## config.mk

```make
export PLATFORM = asap7
export DESIGN_NAME = ads8528_ctrl
export DESIGN_NICKNAME = d
export VERILOG_FILES = /design/src/rtl/ads8528_pkg.sv /design/src/rtl/sync_2ff.sv /design/src/rtl/ads8528_ctrl.sv
export SDC_FILE = /design/constraint.sdc
export NUM_CORES = 1
export LEC_CHECK = 0
export ABC_CLOCK_PERIOD_IN_PS = 300
export CAP_MARGIN = 20
export CORE_MARGIN = 1
export CORE_UTILIZATION = 40
export CORNER = TC
export CTS_CLUSTER_SIZE = 14
export DETAILED_ROUTE_END_ITERATION = 8
export DONT_BUFFER_PORTS = 1
export GPL_TIMING_DRIVEN = 0
export PLACE_DENSITY_LB_ADDON = 0.25
export SLEW_MARGIN = 20
export SYNTH_ARGS = -nofsm -noshare
export SYNTH_HDL_FRONTEND = slang
export SYNTH_HIERARCHICAL = 1
export SYNTH_MINIMUM_KEEP_SIZE = 0
export SYNTH_SLANG_ARGS = --single-unit
```

## constraint.sdc

```tcl
# times in ps, capacitances in fF
create_clock -name clk -period 300 [get_ports clk]
set_input_delay 30 -clock clk [delete_from_list [all_inputs] [get_ports clk]]
set_output_delay 30 -clock clk [all_outputs]
set_load 0.5 [all_outputs]
```

## src/rtl/ads8528_pkg.sv

```systemverilog
`default_nettype none
// ============================================================================
// Module      : ads8528_pkg
// Description : Shared types and constants for the ADS8528 interface controller.
// Revision    : 1.0 - initial release
// ============================================================================
package ads8528_pkg;

    typedef logic [2:0] ctrl_state_t;

    localparam ctrl_state_t ST_CFG_SETUP = 3'd0;
    localparam ctrl_state_t ST_CFG_WR    = 3'd1;
    localparam ctrl_state_t ST_IDLE      = 3'd2;
    localparam ctrl_state_t ST_CONV      = 3'd3;
    localparam ctrl_state_t ST_WAIT_BH   = 3'd4;
    localparam ctrl_state_t ST_WAIT_BL   = 3'd5;
    localparam ctrl_state_t ST_READ      = 3'd6;

    typedef enum logic [2:0] {
        CH_A0, CH_A1, CH_B0, CH_B1, CH_C0, CH_C1, CH_D0, CH_D1
    } ch_idx_t;

    localparam int CLKSEL_BIT = 29;

    function automatic logic [31:0] with_clksel(input logic [31:0] word, input logic clksel);
        logic [31:0] w;
        w             = word;
        w[CLKSEL_BIT] = clksel;
        return w;
    endfunction

    function automatic int max_of(input int a, input int b);
        return (a > b) ? a : b;
    endfunction

    // CLKSEL cleared: the ADC runs on its internal conversion clock.
    localparam logic [31:0] DEFAULT_CONFIG_WORD = with_clksel(32'h0000_03FF, 1'b0);

endpackage
`default_nettype wire

```

## src/rtl/sync_2ff.sv

```systemverilog
`default_nettype none
// ============================================================================
// Module      : sync_2ff
// Description : Two-flop synchronizer for asynchronous level inputs.
// Revision    : 1.0 - initial release
// ============================================================================
module sync_2ff #(
    parameter int WIDTH = 1
) (
    input  logic             clk,
    input  logic             rst_n,
    input  logic [WIDTH-1:0] d,
    output logic [WIDTH-1:0] q
);

    logic [WIDTH-1:0] r_meta;
    logic [WIDTH-1:0] r_sync;

    always_ff @(posedge clk or negedge rst_n) begin
        if (!rst_n) begin
            r_meta <= '0;
            r_sync <= '0;
        end else begin
            r_meta <= d;
            r_sync <= r_meta;
        end
    end

    assign q = r_sync;

endmodule
`default_nettype wire

```

## src/rtl/ads8528_ctrl.sv

```systemverilog
`default_nettype none
// ============================================================================
// Module      : ads8528_ctrl
// Description : ADS8528 parallel-bus controller: config write, CONVST, BUSY
//               tracking and eight-word readout per frame.
// Revision    : 1.0 - initial release
// ============================================================================
module ads8528_ctrl
    import ads8528_pkg::*;
#(
    parameter logic [31:0] CONFIG_WORD  = DEFAULT_CONFIG_WORD,
    parameter int          T_WR_LO      = 3,
    parameter int          T_WR_HI      = 3,
    parameter int          T_CONV_HI    = 4,
    parameter int          T_RD_LO      = 4,
    parameter int          T_RD_HI      = 3,
    parameter int          BUSY_TIMEOUT = 1024
) (
    input  logic        clk,
    input  logic        rst_n,
    input  logic        start,
    input  logic        busy,
    input  logic [15:0] db_in,
    output logic [15:0] db_out,
    output logic        db_oe,
    output logic        cs_n,
    output logic        wr_n,
    output logic        rd_n,
    output logic        convst_a,
    output logic        convst_b,
    output logic        convst_c,
    output logic        convst_d,
    output logic        ready,
    output logic [15:0] sample_data,
    output logic [2:0]  sample_ch,
    output logic        sample_valid,
    output logic        frame_done,
    output logic        timeout_err
);

    localparam int c_T_MAX = max_of(max_of(T_WR_LO, T_WR_HI),
                                    max_of(max_of(T_CONV_HI, T_RD_LO), T_RD_HI));
    localparam int c_TMR_W = $clog2(c_T_MAX) + 1;
    localparam int c_TO_W  = $clog2(BUSY_TIMEOUT + 1);

    // Timers hold "cycles remaining minus one"; a phase ends on the zero cycle.
    localparam logic [c_TMR_W-1:0] c_WR_LO_LD   = c_TMR_W'(T_WR_LO - 1);
    localparam logic [c_TMR_W-1:0] c_WR_HI_LD   = c_TMR_W'(T_WR_HI - 1);
    localparam logic [c_TMR_W-1:0] c_CONV_LD    = c_TMR_W'(T_CONV_HI - 1);
    localparam logic [c_TMR_W-1:0] c_RD_LO_LD   = c_TMR_W'(T_RD_LO - 1);
    localparam logic [c_TMR_W-1:0] c_RD_HI_LD   = c_TMR_W'(T_RD_HI - 1);
    localparam logic [c_TO_W-1:0]  c_TO_LD      = c_TO_W'(BUSY_TIMEOUT - 1);
    localparam logic [c_TMR_W-1:0] c_TMR_ONE    = c_TMR_W'(1);
    localparam logic [c_TO_W-1:0]  c_TO_ONE     = c_TO_W'(1);

    ctrl_state_t         r_state;
    logic                r_phase_hi;
    logic                r_word;
    logic [c_TMR_W-1:0]  r_tmr;
    logic [c_TO_W-1:0]   r_to_cnt;
    logic [2:0]          r_rd_idx;
    logic [15:0]         r_db_out;
    logic                r_db_oe;
    logic                r_cs_n;
    logic                r_wr_n;
    logic                r_rd_n;
    logic                r_convst;
    logic                r_ready;
    logic [15:0]         r_sample_data;
    logic [2:0]          r_sample_ch;
    logic                r_sample_valid;
    logic                r_frame_done;
    logic                r_timeout_err;
    logic                w_busy_s;

    sync_2ff #(.WIDTH(1)) u_busy_sync (
        .clk   (clk),
        .rst_n (rst_n),
        .d     (busy),
        .q     (w_busy_s)
    );

    always_ff @(posedge clk or negedge rst_n) begin
        if (!rst_n) begin
            r_state        <= ST_CFG_SETUP;
            r_phase_hi     <= 1'b0;
            r_word         <= 1'b0;
            r_tmr          <= '0;
            r_to_cnt       <= '0;
            r_rd_idx       <= '0;
            r_db_out       <= '0;
            r_db_oe        <= 1'b0;
            r_cs_n         <= 1'b1;
            r_wr_n         <= 1'b1;
            r_rd_n         <= 1'b1;
            r_convst       <= 1'b0;
            r_ready        <= 1'b0;
            r_sample_data  <= '0;
            r_sample_ch    <= '0;
            r_sample_valid <= 1'b0;
            r_frame_done   <= 1'b0;
            r_timeout_err  <= 1'b0;
        end else begin
            r_sample_valid <= 1'b0;
            r_frame_done   <= 1'b0;
            r_timeout_err  <= 1'b0;
            case (r_state)
                ST_CFG_SETUP: begin
                    r_cs_n     <= 1'b0;
                    r_db_oe    <= 1'b1;
                    r_db_out   <= r_word ? CONFIG_WORD[15:0] : CONFIG_WORD[31:16];
                    r_wr_n     <= 1'b0;
                    r_phase_hi <= 1'b0;
                    r_tmr      <= c_WR_LO_LD;
                    r_state    <= ST_CFG_WR;
                end
                ST_CFG_WR: begin
                    if (r_tmr != '0) begin
                        r_tmr <= r_tmr - c_TMR_ONE;
                    end else if (!r_phase_hi) begin
                        r_wr_n     <= 1'b1;
                        r_phase_hi <= 1'b1;
                        r_tmr      <= c_WR_HI_LD;
                    end else if (!r_word) begin
                        r_word   <= 1'b1;
                        r_db_out <= CONFIG_WORD[15:0];
                        r_state  <= ST_CFG_SETUP;
                    end else begin
                        r_cs_n   <= 1'b1;
                        r_db_oe  <= 1'b0;
                        r_db_out <= '0;
                        r_ready  <= 1'b1;
                        r_state  <= ST_IDLE;
                    end
                end
                ST_IDLE: begin
                    if (start) begin
                        r_ready  <= 1'b0;
                        r_convst <= 1'b1;
                        r_tmr    <= c_CONV_LD;
                        r_state  <= ST_CONV;
                    end
                end
                ST_CONV: begin
                    if (r_tmr != '0) begin
                        r_tmr <= r_tmr - c_TMR_ONE;
                    end else begin
                        r_convst <= 1'b0;
                        r_to_cnt <= c_TO_LD;
                        r_state  <= ST_WAIT_BH;
                    end
                end
                ST_WAIT_BH, ST_WAIT_BL: begin
                    if ((r_state == ST_WAIT_BH) && w_busy_s) begin
                        r_to_cnt <= c_TO_LD;
                        r_state  <= ST_WAIT_BL;
                    end else if ((r_state == ST_WAIT_BL) && !w_busy_s) begin
                        r_cs_n     <= 1'b0;
                        r_rd_n     <= 1'b0;
                        r_phase_hi <= 1'b0;
                        r_rd_idx   <= '0;
                        r_tmr      <= c_RD_LO_LD;
                        r_state    <= ST_READ;
                    end else if (r_to_cnt == '0) begin
                        // BUSY never arrived: abandon the frame without emitting samples.
                        r_timeout_err <= 1'b1;
                        r_convst      <= 1'b0;
                        r_cs_n        <= 1'b1;
                        r_rd_n        <= 1'b1;
                        r_ready       <= 1'b1;
                        r_state       <= ST_IDLE;
                    end else begin
                        r_to_cnt <= r_to_cnt - c_TO_ONE;
                    end
                end
                ST_READ: begin
                    if (r_tmr != '0) begin
                        r_tmr <= r_tmr - c_TMR_ONE;
                    end else if (!r_phase_hi) begin
                        r_sample_data  <= db_in;
                        r_sample_ch    <= r_rd_idx;
                        r_sample_valid <= 1'b1;
                        r_frame_done   <= (r_rd_idx == CH_D1);
                        r_rd_n         <= 1'b1;
                        r_phase_hi     <= 1'b1;
                        r_tmr          <= c_RD_HI_LD;
                    end else if (r_rd_idx == CH_D1) begin
                        r_cs_n  <= 1'b1;
                        r_ready <= 1'b1;
                        r_state <= ST_IDLE;
                    end else begin
                        r_rd_idx   <= r_rd_idx + 3'd1;
                        r_rd_n     <= 1'b0;
                        r_phase_hi <= 1'b0;
                        r_tmr      <= c_RD_LO_LD;
                    end
                end
                default: begin
                    r_convst <= 1'b0;
                    r_cs_n   <= 1'b1;
                    r_wr_n   <= 1'b1;
                    r_rd_n   <= 1'b1;
                    r_db_oe  <= 1'b0;
                    r_ready  <= 1'b1;
                    r_state  <= ST_IDLE;
                end
            endcase
        end
    end

    assign db_out       = r_db_out;
    assign db_oe        = r_db_oe;
    assign cs_n         = r_cs_n;
    assign wr_n         = r_wr_n;
    assign rd_n         = r_rd_n;
    assign convst_a     = r_convst;
    assign convst_b     = r_convst;
    assign convst_c     = r_convst;
    assign convst_d     = r_convst;
    assign ready        = r_ready;
    assign sample_data  = r_sample_data;
    assign sample_ch    = r_sample_ch;
    assign sample_valid = r_sample_valid;
    assign frame_done   = r_frame_done;
    assign timeout_err  = r_timeout_err;

endmodule
`default_nettype wire

```

==> results of run 1 <==
per-stage QoR:
step                setup TNS (ps)  power (W)  setup slack [ps]  area, um^2
floorplan                        0  0.0008232             13.39       49.27
global placement            -9.567  0.0008791            -3.043       51.54
detailed placement          -21.38  0.0008844            -6.011       51.54
CTS                              0   0.001013             1.780       55.17
global route                     0   0.001065            0.6843       56.83
finish                           0   0.001023             9.644       56.83
cell type report:
type                            count  area (um^2)  area share, %
Sequential cell                    53        20.09          35.35
Clock inverter                      3       0.5249         0.9236
Multi-Input combinational cell    207        21.20          37.30
Tap cell                           78        2.274          4.002
Buffer                             38        3.237          5.695
Timing Repair Buffer               49        4.112          7.234
Tie cell                           59        2.581          4.541
Clock buffer                        5       0.5103         0.8979
Inverter                           50        2.304          4.053
kinds of logic after synthesis:
group	Yosys count
buf+inv	89
xor+xnor	3
other cells	3
compound gates	92
simple gates	112
flops	53
final timing paths:
kind	startpoint	endpoint	slack (ps)	cells after the start
setup / recovery	r_tmr[1]	sample_data[5]	10	8
hold / removal	db_in[15]	sample_data[15]	2	3
setup reg to reg	r_tmr[1]	sample_data[5]	10	8
hold reg to reg	u_busy_sync/r_meta	u_busy_sync/q	50	1
max in group asynchronous	rst_n	cs_n	231	5
min in group asynchronous	rst_n	db_oe	6	4
synthesized netlist by cell type, types with 2 or more instances:
library cell	instances	area share (%)
BUFx3	4	0.75
BUFx2	30	4.7
AOI22x1	3	0.93
OA211x2	2	0.50
NOR2x1	10	1.9
OA22x2	2	0.62
INVx2	3	0.37
OR2x2	7	1.3
INVx1	45	4.2
XNOR2x2	2	0.69
OR4x1	3	0.65
AO21x1	37	6.9
AND3x1	18	3.4
OR3x1	22	4.1
INVx3	2	0.31
AND2x2	24	4.5
DFFASRHQNx1	53	43
BUFx6f	4	1.2
NAND2x1	13	2.4
AO32x1	3	0.75
AOI211x1	2	0.75
OAI21x1	7	1.7
AND4x1	8	1.7
AOI21x1	15	3.7
OA21x2	16	3.5
TIEHIx1	2	0.19
what timing repair did:
item / CTS / global route
gates cloned: 0 / 0
resized for setup: 0 / 5
pin swaps: 0 / 1
setup endpoints to repair: 12 / 26
setup buffers: 3 / 8
endpoints found under the hold margin: 70 / 14
hold buffers: 32 / 4
state kept, by name (all words and copies together), names as in the netlist, 3 cells and up:
name,flops
sample_ch,3
r_to_cnt,11
r_tmr,3
sample_data,16
r_state,3
r_rd_idx,3
per-layer routing:
metal  part of all wire (%)  track usage [%]  vias to the layer above
M3                       50            13.48                      191
M7                        0                0                        -
M4                      8.8            2.089                       41
M6                        0                0                        0
M5                      3.6            1.906                        0
M1                        -                -                     1312
M2                       38            15.60                     1885
critical path, delay by kind of cell, from the launching register on:
kind | cells | cell delay, ps
flops | 1 | 81
compound gates | 1 | 16
simple gates | 4 | 107
buf+inv | 3 | 66
power by group through the flow:
| stage | clock, W | combinational [W] | sequential [W] |
|---|---|---|---|
| after detailed placement | 0 | 0.000545 | 0.000340 |
| after floorplan | 0 | 0.000488 | 0.000335 |
| final | 0.000112 | 0.000580 | 0.000331 |
| after CTS | 0.000116 | 0.000566 | 0.000332 |
| after global placement | 0 | 0.000541 | 0.000339 |
| after global routing | 0.000121 | 0.000609 | 0.000336 |
==> run metrics, run 1 <==
non-filler cells, final 542; Placer Congestion 0.5451; final count of hold timing violations 0; sequential power share 32.4%; Clk network pwr share 11.0%; FMAX 3444 MHz; Clk Latency, worst-skew pair 61 ps; Async SR Flop Fraction 100.0%; compound-cell area share of the yosys netlist 21.46%; Ant. Diodes 0; largest family of logic cells by synthesized area simple AND/OR/NAND/NOR gates; clk buf depth 2; cell count after synthesis 352; M4 wire length 82 um; iteration-0 DRC count of the detailed router 86; ys flop type DFFASRHQNx1; Avg Inst Size Synth 0.1330 um^2; WL/cell 1.723 um; Ports 67; Area Overhead vs Synth 21.40%; DIE HEIGHT 12.82 um; switching power 0.0004207 W; Worst path slowest cell DFFASRHQNx1; routed vias/inst 6.327; pwr/cell area 18000 nW/um^2; site row count 39; first-pass GRT wire length 1462 um; share of cells above drive strength 1 34.70%; Core ar. 113.2 um^2; outcome finished clean; CTS HTree Levels 2; Initial Util 41.37%; Crit path arrival time 335 ps; fin util 50.23%; leakage power 42.69 nW; Seq/Total Area, Yosys 42.91%; HPWL after detailed placement 655 um; Warnings, synthesis 33; critical path cell sequence AND3x4 > NAND2x1 > OR2x2 > BUFx3 > INVx3 > BUFx4f > AND2x2 > AO21x1; # fillers 574; most common cell after layout, fill and taps aside BUFx2; crit path max fanout 10; Simple-Gate Fraction of Synth Area 22.52%; Inst Count DP 486; Cell Int Power 0.0006020 W; vias in the first global route 3070; final setup violation count 0; Slew Limit Fails 0; Critical Path Sink Type register; M3 WL 463 um; I/O Buffers 0; RSZ-0062 raised after global routing false; Adder-Cell Fraction of Synth Area 0%; routed via count 3429; Rel. slew slack 74.50%; Max Cap Viol 0; final antenna-violating net count 0; fin crit share 96.79%; time the worst path needs with I/O delays and setup 290.4 ps; maximum vdd drop 6.432 mV; hold_ws 2.064 ps; FF+latch count, synth 53; Num CTS Buffers 5; drt total wl 934 um; Final Skew 4.060 ps; Sw Ratio 41.14%; largest net degree at the start of global routing 54; die area 164.3 um^2; Net count, final 483; WS Path Type register to register; remaining global-route overflow 0; startpoint class of the critical path register; Slowest Stage Delay on Critical Path 81 ps; DIE WIDTH 12.82 um; CTS tree done; DR pass1 iterations 3; synthesized area 46.82 um^2; Netlist cell types 41; XOR/XNOR Fraction of Synth Area 1.028%; GRT Total Usage 6.763%; clock sinks 53; power share of the combinational group 56.7%; Tightest Hold Check Type primary input to register; worst slew pin tran 81.61 ps; wire length on M2 353 um; commonest non-fill, non-tap cells in the layout BUFx2 (64), DFFASRHQNx1 (53), TIEHIx1 (53), INVx1 (45), AO21x1 (37); critical path required time 344 ps; drt drc 0; Root Buffer BUFx4; clk slew on worst S/H paths 32 ps
(Power assumes the default switching activity.)
==> run 2, diff against run 1 <==
--- a/config.mk
+++ b/config.mk
@@ -5,7 +5,7 @@
 export SDC_FILE = /design/constraint.sdc
 export NUM_CORES = 1
 export LEC_CHECK = 0
-export ABC_CLOCK_PERIOD_IN_PS = 300
+export ABC_CLOCK_PERIOD_IN_PS = 340
 export CAP_MARGIN = 20
 export CORE_MARGIN = 1
 export CORE_UTILIZATION = 40
==> constraint.sdc (replaced) <==
# times in ps, capacitances in fF
create_clock -name clk -period 340 [get_ports clk]
set_input_delay 34 -clock clk [delete_from_list [all_inputs] [get_ports clk]]
set_output_delay 34 -clock clk [all_outputs]
set_load 0.5 [all_outputs]
==> run metrics, run 2 (same netlist as run 1, synthesis figures left out) <==
GRT Total Usage 6.605%; drt total wl 903 um; first-pass GRT wire length 1427 um; total power 0.0008846 W; DIE WIDTH 12.82 um; Slowest Stage Delay on Critical Path 86 ps; Inst Count DP 486; worst r2r path cells 5; Worst path slowest cell DFFASRHQNx1; Placer Congestion 0.5451; Net count, final 462; remaining global-route overflow 0; hold_sp db_in[9]; Rel. slew slack 74.51%; Num CTS Buffers 5; power share of the combinational group 55.6%; # fillers 587; Core ar. 113.2 um^2; multi-input logic area 21.07 um^2; Max Cap Viol 0; CTS HTree Levels 2; CTS tree done; WS Path Type register to register; final antenna-violating net count 0; vias in the first global route 2992; Clk network pwr share 11.2%; startpoint class of the critical path register; Root Buffer BUFx4; worst hold path cell count 3; clk slew on worst S/H paths 32 ps; site row count 39; non-filler cells, final 521; setup ws final 31.52 ps; sequential power share 33.2%; largest net degree at the start of global routing 54; fin crit share 90.73%; Critical Path Start r_to_cnt[1]; outcome finished clean; Critical Path Sink Type register; Ant. Diodes 0; FMAX 3242 MHz; Clk Latency, worst-skew pair 61 ps; DIE HEIGHT 12.82 um; time the worst path needs with I/O delays and setup 308.5 ps; max reg flops 16; crit path max fanout 9; RSZ-0062 raised after global routing false; iteration-0 DRC count of the detailed router 99; Crit path arrival time 351 ps; switching power 0.0003652 W; routed vias/inst 6.296; reg2reg start r_to_cnt[1]; Initial Util 41.37%; worst slew pin tran 81.56 ps; final setup violation count 0; Area Overhead vs Synth 17.32%; routed via count 3280; critical path required time 383 ps; leakage power 39.75 nW; Final Skew 4.601 ps; storage element area 20.09 um^2; clock sinks 53; Cell Int Power 0.0005194 W; WL/cell 1.733 um; share of cells above drive strength 1 31.38%; Tightest Hold Check Type primary input to register; Slew Limit Fails 0; commonest non-fill, non-tap cells in the layout BUFx2 (55), DFFASRHQNx1 (53), TIEHIx1 (53), INVx1 (45), AO21x1 (37); I/O Buffers 0; HPWL after detailed placement 655 um; dpl ws 33.99 ps; most common cell after layout, fill and taps aside BUFx2; maximum vdd drop 5.614 mV; clk buf depth 2; PostCTS Resize Cnt 0; post-route setup TNS 0 ps; DR pass1 iterations 4; Sw Ratio 41.28%; die area 164.3 um^2; final count of hold timing violations 0; pwr/cell area 16110 nW/um^2; critical path cell sequence AND5x2 > AND4x2 > NOR3x1 > AND4x1 > AOI21x1; Ports 67; drt drc 0
run 2: final timing paths:
check	endpoint	slack (ps)
max	r_to_cnt[8]	32
min	sample_data[9]	4
max reg2reg	r_to_cnt[8]	32
min reg2reg	u_busy_sync/q	50
max in group asynchronous	cs_n	245
min in group asynchronous	wr_n	10
run 2: critical path, delay by kind of cell (launching register included):
kind / cells / cell delay [ps]
and+or+nand+nor: 4 / 189
DFF: 1 / 86
AOI/OAI and AO/OA: 1 / 12
run 2: routing by layer:
metal	GRT usage [%]	wire length, um	up-vias
M6	0	0	0
M2	15.17	348	1789
M5	2.082	39	0
M3	13.01	431	178
M1	-	-	1271
M7	0	0	-
M4	2.089	84	42
run 2: repair_timing:
| action | CTS | global route |
|---|---|---|
| hold buffers | 20 | 5 |
| endpoints found under the hold margin | 70 | 14 |
| setup buffers | 0 | 0 |
run 2: power groups by stage:
stage / Clock, W / Combinational [W] / Sequential [W]
after floorplan: 0 / 0.000431 / 0.000296
after global placement: 0 / 0.000477 / 0.000299
after detailed placement: 0 / 0.000481 / 0.000300
after CTS: 0.000102 / 0.000490 / 0.000294
after global routing: 0.000107 / 0.000518 / 0.000297
final: 0.0000992 / 0.000492 / 0.000293
run 2: through the flow:
| step | hold slack (ps) | util (%) | cell area [um^2] |
|---|---|---|---|
| finish | 4.222 | 48.54 | 54.92 |
| global route | 1.499 | 48.54 | 54.92 |
| CTS | 0.2789 | 47.75 | 54.03 |
| detailed placement | 13.78 | 45.55 | 51.54 |
| global placement | 13.96 | 45.55 | 51.54 |
| floorplan | 7.332 | - | 49.27 |
run 2: area by class of cell:
type,count,share of cell area [%]
repair buffers,27,4.274
clock buffers,5,0.9291
inverters,50,4.168
multi-input cells,207,38.36
flip-flops and latches,53,36.58
tie cells,59,4.699
clock inverters,3,0.9557
plain buffers,39,5.893
well taps,78,4.141
==> run 3, diff against run 2 <==
--- a/config.mk
+++ b/config.mk
@@ -5,6 +5,7 @@
 export SDC_FILE = /design/constraint.sdc
 export NUM_CORES = 1
 export LEC_CHECK = 0
+export ABC_AREA = 1
 export ABC_CLOCK_PERIOD_IN_PS = 340
 export CAP_MARGIN = 20
 export CORE_MARGIN = 1
==> run metrics, run 3 <==
Root Buffer BUFx4; routed via count 3325; final count of hold timing violations 0; WL/cell 1.548 um; Yosys top cell by area DFFASRHQNx1; pwr/cell area 19820 nW/um^2; outcome finished clean; Tightest Hold Check Type primary input to register; fin area 60.14 um^2; I/O Buffers 0; Ports 67; post-route setup TNS 0 ps; Initial Util 40.83%; Adder-Cell Fraction of Synth Area 0%; first-pass GRT wire length 1489 um; Warnings, synthesis 33; FMAX 3240 MHz; Clk network pwr share 8.3%; FF+latch count, synth 53; DR pass1 iterations 3; area share of the largest cell type after synthesis 39.57%; # fillers 664; max reg flops 16; Area Overhead vs Synth 18.47%; Sw Ratio 47.00%; power share of the combinational group 63.6%; final setup violation count 0; DIE HEIGHT 13.27 um; Inst Count DP 527; XOR/XNOR Fraction of Synth Area 0.6318%; top-count cell post-synth NAND2x1; compound-cell area share of the yosys netlist 15.59%; site row count 41; GRT Total Usage 6.522%; Crit path arrival time 351 ps; Net count, final 515; Ant. Diodes 0; Netlist cell types 33; clock sinks 53; reg2reg end r_to_cnt[3]; Synth area leaders DFFASRHQNx1 (40%), NAND2x1 (9.6%), NOR2x1 (9.3%); Seq/Total Area, Yosys 39.57%; maximum vdd drop 7.903 mV; Simple-Gate Fraction of Synth Area 31.65%; ys flop type DFFASRHQNx1; Slew Limit Fails 0; clk buf depth 2; switching power 0.0005604 W; R2R Setup Slk 31 ps; Critical Path Sink Type register; routed vias/inst 5.753; Post-synth top cells NAND2x1 (56), INVx1 (54), NOR2x1 (54), DFFASRHQNx1 (53), OAI21x1 (26); Async SR Flop Fraction 100.0%; commonest non-fill, non-tap cells in the layout BUFx2 (60), NAND2x1 (56), INVx1 (54), NOR2x1 (54); Critical Path Start r_to_cnt[0]; total power 0.001192 W; hold_ws 5.660 ps; Final Skew 4.336 ps; startpoint class of the critical path register; final antenna-violating net count 0; Rel. slew slack 76.35%; Max Cap Viol 0; Cell Int Power 0.0006318 W; CTS tree done; Core ar. 124.3 um^2; sequential power share 28.1%; largest family of logic cells by synthesized area simple AND/OR/NAND/NOR gates; worst setup path endpoint r_to_cnt[3]; clk slew on worst S/H paths 31 ps; remaining global-route overflow 0; iteration-0 DRC count of the detailed router 42; drt drc 0; reg2reg start r_to_cnt[0]; CTS HTree Levels 2; worst r2r path cells 9; non-filler cells, final 578; synthesized area 50.77 um^2; RSZ-0062 raised after global routing false; fin crit share 90.78%; Clk Latency, worst-skew pair 61 ps; cell count after synthesis 389; worst slew pin tran 75.67 ps; most common cell after layout, fill and taps aside BUFx2; die area 176.0 um^2; Post-DP Area 55.61 um^2; Num CTS Buffers 5; time the worst path needs with I/O delays and setup 308.7 ps; DIE WIDTH 13.27 um; vias in the first global route 3157; share of cells above drive strength 1 28.02%; HPWL after detailed placement 670.6 um; critical path required time 383 ps; Avg Inst Size Synth 0.1305 um^2; leakage power 41.12 nW; largest net degree at the start of global routing 54; crit path max fanout 10; Placer Congestion 0.5566; WS Path Type register to register; drt total wl 895 um
run 3: cell types whose count changed after synthesis, sizes merged, moves of 12 or more:
cell   change
NAND2     +50
AND2      -12
INV       +15
AO21      -13
NOR2      +48
OAI21     +19
AND3      -13
run 3: worst min path at each step:
stage | startpoint | endpoint | slack (ps) | cells past startpoint
after global placement | rst_n | u_busy_sync/r_meta | 14 | 0
after detailed placement | rst_n | u_busy_sync/r_meta | 14 | 0
final | db_in[4] | sample_data[4] | 6 | 3
after CTS | db_in[6] | sample_data[6] | 2 | 3
after global routing | db_in[15] | sample_data[15] | 0.7 | 3
after floorplan | rst_n | cs_n | 7 | 0
run 3: cell families after synthesis:
kind of cell / count (synthesis)
xor+xnor: 2
compound gates: 74
simple gates: 163
buf+inv: 94
other cells: 3
flops: 53
run 3: power by group through the flow:
stage / Clock (W) / Combinational (W) / Sequential (W)
floorplan: 0 / 0.000663 / 0.000335
global placement: 0 / 0.000717 / 0.000339
detailed placement: 0 / 0.000724 / 0.000341
CTS: 0.000103 / 0.000761 / 0.000335
global route: 0.000109 / 0.000801 / 0.000340
finish: 0.0000994 / 0.000758 / 0.000335
run 3: routing by layer:
| metal | vias up | track usage (%) | wire length (um) |
|---|---|---|---|
| M3 | 133 | 13.36 | 460 |
| M2 | 1819 | 14.12 | 338 |
| M5 | 0 | 2.238 | 44 |
| M6 | 0 | 0 | 0 |
| M1 | 1324 | - | - |
| M4 | 49 | 2.271 | 52 |
| M7 | - | 0 | 0 |
run 3: what timing repair did:
item / CTS / global route
endpoints found under the setup margin: 0 / 0
setup buffers: 0 / 0
hold buffers: 37 / 4
resized for setup: 0 / 0
hold endpoints to repair: 70 / 17
run 3: metrics by stage:
step	setup WS, ps	util, %
detailed placement	32.94	44.72
finish	31.33	48.37
CTS	31.64	47.71
global route	18.08	48.37
floorplan	55.33	-
global placement	35.56	44.72
run 3: worst max-delay path, stage by stage (launching register included):
cell and delay, ps:
DFFASRHQNx1 86, NAND2x2 32, NOR2x2 26, NAND3x1 24
OAI21x1 27, AOI21x1 21, BUFx6f 28, BUFx12f 24
NAND2x2 9, OAI21x1 7
run 3: layout make-up:
class | count | area [um^2] | area share [%]
multi-input cells | 239 | 24.30 | 40.41
flip-flops and latches | 53 | 20.09 | 33.41
repair buffers | 43 | 3.514 | 5.842
inverters | 65 | 3.193 | 5.309
plain buffers | 29 | 3.047 | 5.067
tie cells | 59 | 2.581 | 4.291
well taps | 82 | 2.391 | 3.976
clock buffers | 5 | 0.5103 | 0.8485
clock inverters | 3 | 0.5103 | 0.8485
